File: config.mk
export PLATFORM = asap7
export DESIGN_NAME = sequence_detector_1011
export DESIGN_NICKNAME = d
export VERILOG_FILES = /design/src/rtl/sequence_detector_1011.sv
export SDC_FILE = /design/constraint.sdc
export NUM_CORES = 1
export LEC_CHECK = 0
export ABC_AREA = 0
export BUFFER_PORTS_ARGS = -buffer_cell BUFx2_ASAP7_75t_R
export CELL_PAD_IN_SITES_DETAIL_PLACEMENT = 2
export CELL_PAD_IN_SITES_GLOBAL_PLACEMENT = 2
export CORE_AREA = 1.2 1.2 5.3 5.5
export CORNER = BC
export DETAILED_ROUTE_END_ITERATION = 10
export DIE_AREA = 0 0 6.5 6.7
export PLACE_DENSITY_LB_ADDON = 0.12
export REMOVE_ABC_BUFFERS = 1
export SKIP_LAST_GASP = 1
export SLEW_MARGIN = 15
export SYNTH_ARGS = -nofsm -noshare
export SYNTH_HDL_FRONTEND = slang
export SYNTH_SLANG_ARGS = --single-unit
export TNS_END_PERCENT = 1
File: constraint.sdc
# times in ps, capacitances in fF
create_clock -name clk -period 170 [get_ports clk]
set_input_delay 25.5 -clock clk [delete_from_list [all_inputs] [get_ports clk]]
set_output_delay 25.5 -clock clk [all_outputs]
set_load 3 [all_outputs]
File: src/rtl/sequence_detector_1011.sv
// Moore FSM that flags each occurrence of the serial pattern 1-0-1-1 (first bit first).
// OVERLAP selects whether the tail of a finished match can seed the next one.
module sequence_detector_1011 #(
    parameter int OVERLAP = 1
) (
    input  logic clk,
    input  logic rst,
    input  logic sequence_in,
    output logic detected_out
);

    typedef enum logic [2:0] {
        IDLE  = 3'd0,
        S1    = 3'd1,
        S10   = 3'd2,
        S101  = 3'd3,
        S1011 = 3'd4
    } state_t;

    state_t r_state;
    state_t w_nextState;

    always_ff @(posedge clk or negedge rst) begin
        if (!rst) begin
            r_state <= IDLE;
        end else begin
            r_state <= w_nextState;
        end
    end

    // Unused encodings fall through to the default and recover to IDLE.
    always_comb begin
        w_nextState = IDLE;
        case (r_state)
            IDLE:    w_nextState = sequence_in ? S1    : IDLE;
            S1:      w_nextState = sequence_in ? S1    : S10;
            S10:     w_nextState = sequence_in ? S101  : IDLE;
            S101:    w_nextState = sequence_in ? S1011 : S10;
            S1011: begin
                if (OVERLAP != 0) begin
                    w_nextState = sequence_in ? S1 : S10;
                end else begin
                    w_nextState = sequence_in ? S1 : IDLE;
                end
            end
            default: w_nextState = IDLE;
        endcase
    end

    assign detected_out = (r_state == S1011);

endmodule

==> PnR_summary.wiki <==
{| class="wikitable"
! Metric !! Value
|-
| Result of the run || finished clean
|-
| Worst path top cell family by delay || flip-flops
|-
| Commonest non-fill, non-tap cell in the layout || BUFx2
|-
| M2 usage in global routing || 2.66%
|-
| Starting Density || 13.4%
|-
| Regs by FF count || r_state: 3 flops
|-
| Post-synthesis compound-gate area fraction || 0%
|-
| IO Pins || 4
|-
| GPL Wtd Cong || 0.445
|-
| Finished Cell Area || 3.75 um^2
|-
| Top cell type by total area after synthesis || DFFASRHQNx1
|-
| Standard-cell row count || 15
|-
| Pin count of the biggest net entering global routing || 6
|-
| Fraction of power consumed by sequential logic || 32.3%
|-
| TritonCTS clock tree || built
|-
| Yosys warning count || 1
|-
| DIE HEIGHT || 6.70 um
|-
| Via count of the routed design || 178
|-
| Xor-xnor portion of the synthesized cell area || 0%
|-
| Grt total ovfl || 0
|-
| Area after DPL || 3.38 um^2
|-
| M3 Resource Use GR || 2.13%
|-
| Flip-flop count of the largest register after layout || 3
|-
| TritonCTS buffer count || 3
|-
| Count of antenna diodes in the layout || 0
|-
| Required time reported for the critical path endpoint || 145 ps
|-
| Setup repair after global routing missed its margin || no
|-
| Overall die area || 43.6 um^2
|-
| Post-DR wirelength/cell || 0.768 um
|-
| Setup Skew || 0.794 ps
|-
| Starting DRT DRC Count || 0
|-
| Number of distinct library cells after synthesis || 9
|-
| Clock transition at path regs || 7 ps
|-
| Netlist Area Pre-Place || 2.20 um^2
|-
| Largest family of logic cells by synthesized area || simple AND/OR/NAND/NOR gates
|-
| Worst VDD drop || 2.24 mV
|-
| Switching part of the total || 27.2%
|-
| Final hold vios || 0
|-
| Number of global-route vias before repair || 177
|-
| Sum of net half-perimeters after detailed placement || 34.9 um
|-
| Arithmetic-cell share of the synthesized area counting full adders, half adders and majority gates || 5.96%
|-
| Buffers & Inverters on Critical Path || 2
|-
| Max Clock Freq || 6620 MHz
|-
| Final antenna-violating net count || 0
|-
| Setup fix buffers added after clock tree synthesis || 0
|-
| Placeable core area || 16.4 um^2
|-
| Relative slew margins || 87.1%
|-
| Top register by number of flip-flops || r_state
|-
| Ratio of final minimum period to clock period || 88.8%
|-
| Internal power contribution || 0.0000589 W
|-
| Crit path max fanout || 5
|-
| Type of element launching the critical path || flop
|-
| Number of buffers inserted by port buffering || 3
|-
| Share of synthesized cell area in and, or, nand and nor gates || 30.5%
|-
| Leakage Power || 1.51 nW
|-
| CP max stage cell || DFFASRHQNx1
|-
| Post-cts sizing count || 0
|-
| H-tree levels || 1
|-
| Category of the worst setup path capture point || output pin
|-
| Total track usage || 1.50%
|-
| DIE WIDTH || 6.50 um
|-
| Total wirelength of the detailed-routed design || 43 um
|-
| Final-layout setup total negative slack || 0 ps
|-
| Power density relative to cell area || 21600 nW/um^2
|-
| P&R area growth vs syn || 70.2%
|-
| Largest stage delay on the critical path || 54 ps
|-
| Flops & latches, synth || 3
|-
| Multi-input gate area || 0.802 um^2
|-
| Gate count after technology mapping || 16
|-
| Largest cells by area after synthesis || DFFASRHQNx1, AND4x1, AND3x1
|-
| M4 Resource Use GR || 1.94%
|-
| Most Crowded Layer GR || M2
|-
| Via density || 3.18
|-
| Most used cells in the layout excluding fill and tap cells || BUFx2, INVx2, AND4x1, DFFASRHQNx1, TIEHIx1
|-
| Number of iterations in the first detailed-routing pass || 1
|-
| Maximum clock path buffer count || 2
|-
| Area share of the leading cell type in the synthesized netlist || 51.7%
|-
| Crit path arrival time || 125 ps
|-
| Gate power share || 13.7%
|-
| Global-route wire length before repair || 70 um
|-
| Clock Tree Root || BUFx2
|-
| Utilization after layout || 22.8%
|-
| Share of post-route cells with drive strength above 1 || 53.8%
|-
| Final Setup Violations || 0
|-
| Number of max-cap violations || 0
|-
| Layout filler cell count || 101
|-
| Share of synthesized area occupied by flip-flops and latches || 51.7%
|-
| Chain of cells forming the critical path || INVx2, AND3x1, BUFx2
|-
| Number of slew-limit violations in the final report || 0
|-
| Number of nets at the end of the flow || 30
|-
| Avg Inst Size Synth || 0.138 um^2
|-
| Clock latency on the worst-skew pair || 25 ps
|-
| Storage element area || 1.14 um^2
|-
| Worst setup path class || flop to output pin
|-
| DRC errors left || 0
|-
| Worst-Margin Slew || 41.4 ps
|-
| Final Critical Period || 151 ps
|-
| Switching power summed over all nets || 0.0000220 W
|-
| Number of sinks on the clock net || 3
|-
| Worst hold path class || primary input to asynchronous set/reset pin
|-
| Share of power burned in the clock network || 54.1%
|}
==> metrics by stage <==
step	cells	total power (W)	setup slack [ps]	hold WS, ps
2_1_floorplan	18	0.0000338	59.2	8.60
3_3_place_gp	51	0.0000370	45.6	20.5
3_5_place_dp	51	0.0000370	45.4	20.7
4_1_cts	56	0.0000814	18.7	5.20
5_1_grt	56	0.0000837	15.0	5.18
6_report	56	0.0000809	19.0	4.96
==> timing repair <==
action	in CTS	in global routing
endpoints found under the hold margin	3	0
hold buffers	1	0
endpoints found under the setup margin	0	0
==> cell usage after synthesis, drive strengths merged <==
library cell  number
INV                4
AND4               3
MAJ                1
OR3                1
DFFASRHQN          3
AND2               1
TIEHI              1
AND3               2
==> worst register-to-register path, stage delays in order, from the launching register on <==
cell,delay (ps)
DFFASRHQNx1,54
INVx2,12
AND4x1,22
OR3x2,12
==> power groups by stage <==
stage / clock, W / sequential [W] / combinational, W
after global placement: 0 / 0.0000265 / 0.0000105
after global routing: 0.0000456 / 0.0000264 / 0.0000117
after detailed placement: 0 / 0.0000264 / 0.0000106
after CTS: 0.0000441 / 0.0000262 / 0.0000111
final: 0.0000437 / 0.0000261 / 0.0000110
after floorplan: 0 / 0.0000258 / 0.00000807
==> kinds of logic after synthesis <==
kind of cell / count (synthesis)
fa+ha+maj: 1
simple gates: 7
other cells: 1
flops: 3
buf+inv: 4
==> cell type report <==
| type | instances | area share (%) |
|---|---|---|
| tie | 3 | 3.50 |
| tap | 30 | 23.3 |
| inverter | 4 | 5.84 |
| multi-input combinational | 8 | 21.4 |
| timing repair buffer | 4 | 7.78 |
| sequential | 3 | 30.4 |
| clock buffer | 4 | 7.78 |
==> per-layer routing <==
metal  wire, um  share of wire [%]  up-vias
M1            -                  -       69
M2           20                 47       95
M3           17                 40       12
M4            4                9.3        2
M5            0                  0        0
M6            0                  0        0
M7            0                  0        -
==> path summary, 6_finish.rpt <==
| check | from | endpoint | slack [ps] | cells after the start |
|---|---|---|---|---|
| worst max-delay path | r_state[2] | detected_out | 19 | 3 |
| worst max register to register | r_state[2] | r_state[1] | 56 | 3 |
| worst min-delay path | rst | r_state[1] | 5 | 2 |
| min in group clk | sequence_in | r_state[2] | 15 | 2 |
| worst min register to register | r_state[0] | r_state[2] | 55 | 2 |
| max in group asynchronous | rst | r_state[0] | 154 | 2 |
Power figures use the tool's default switching activity.
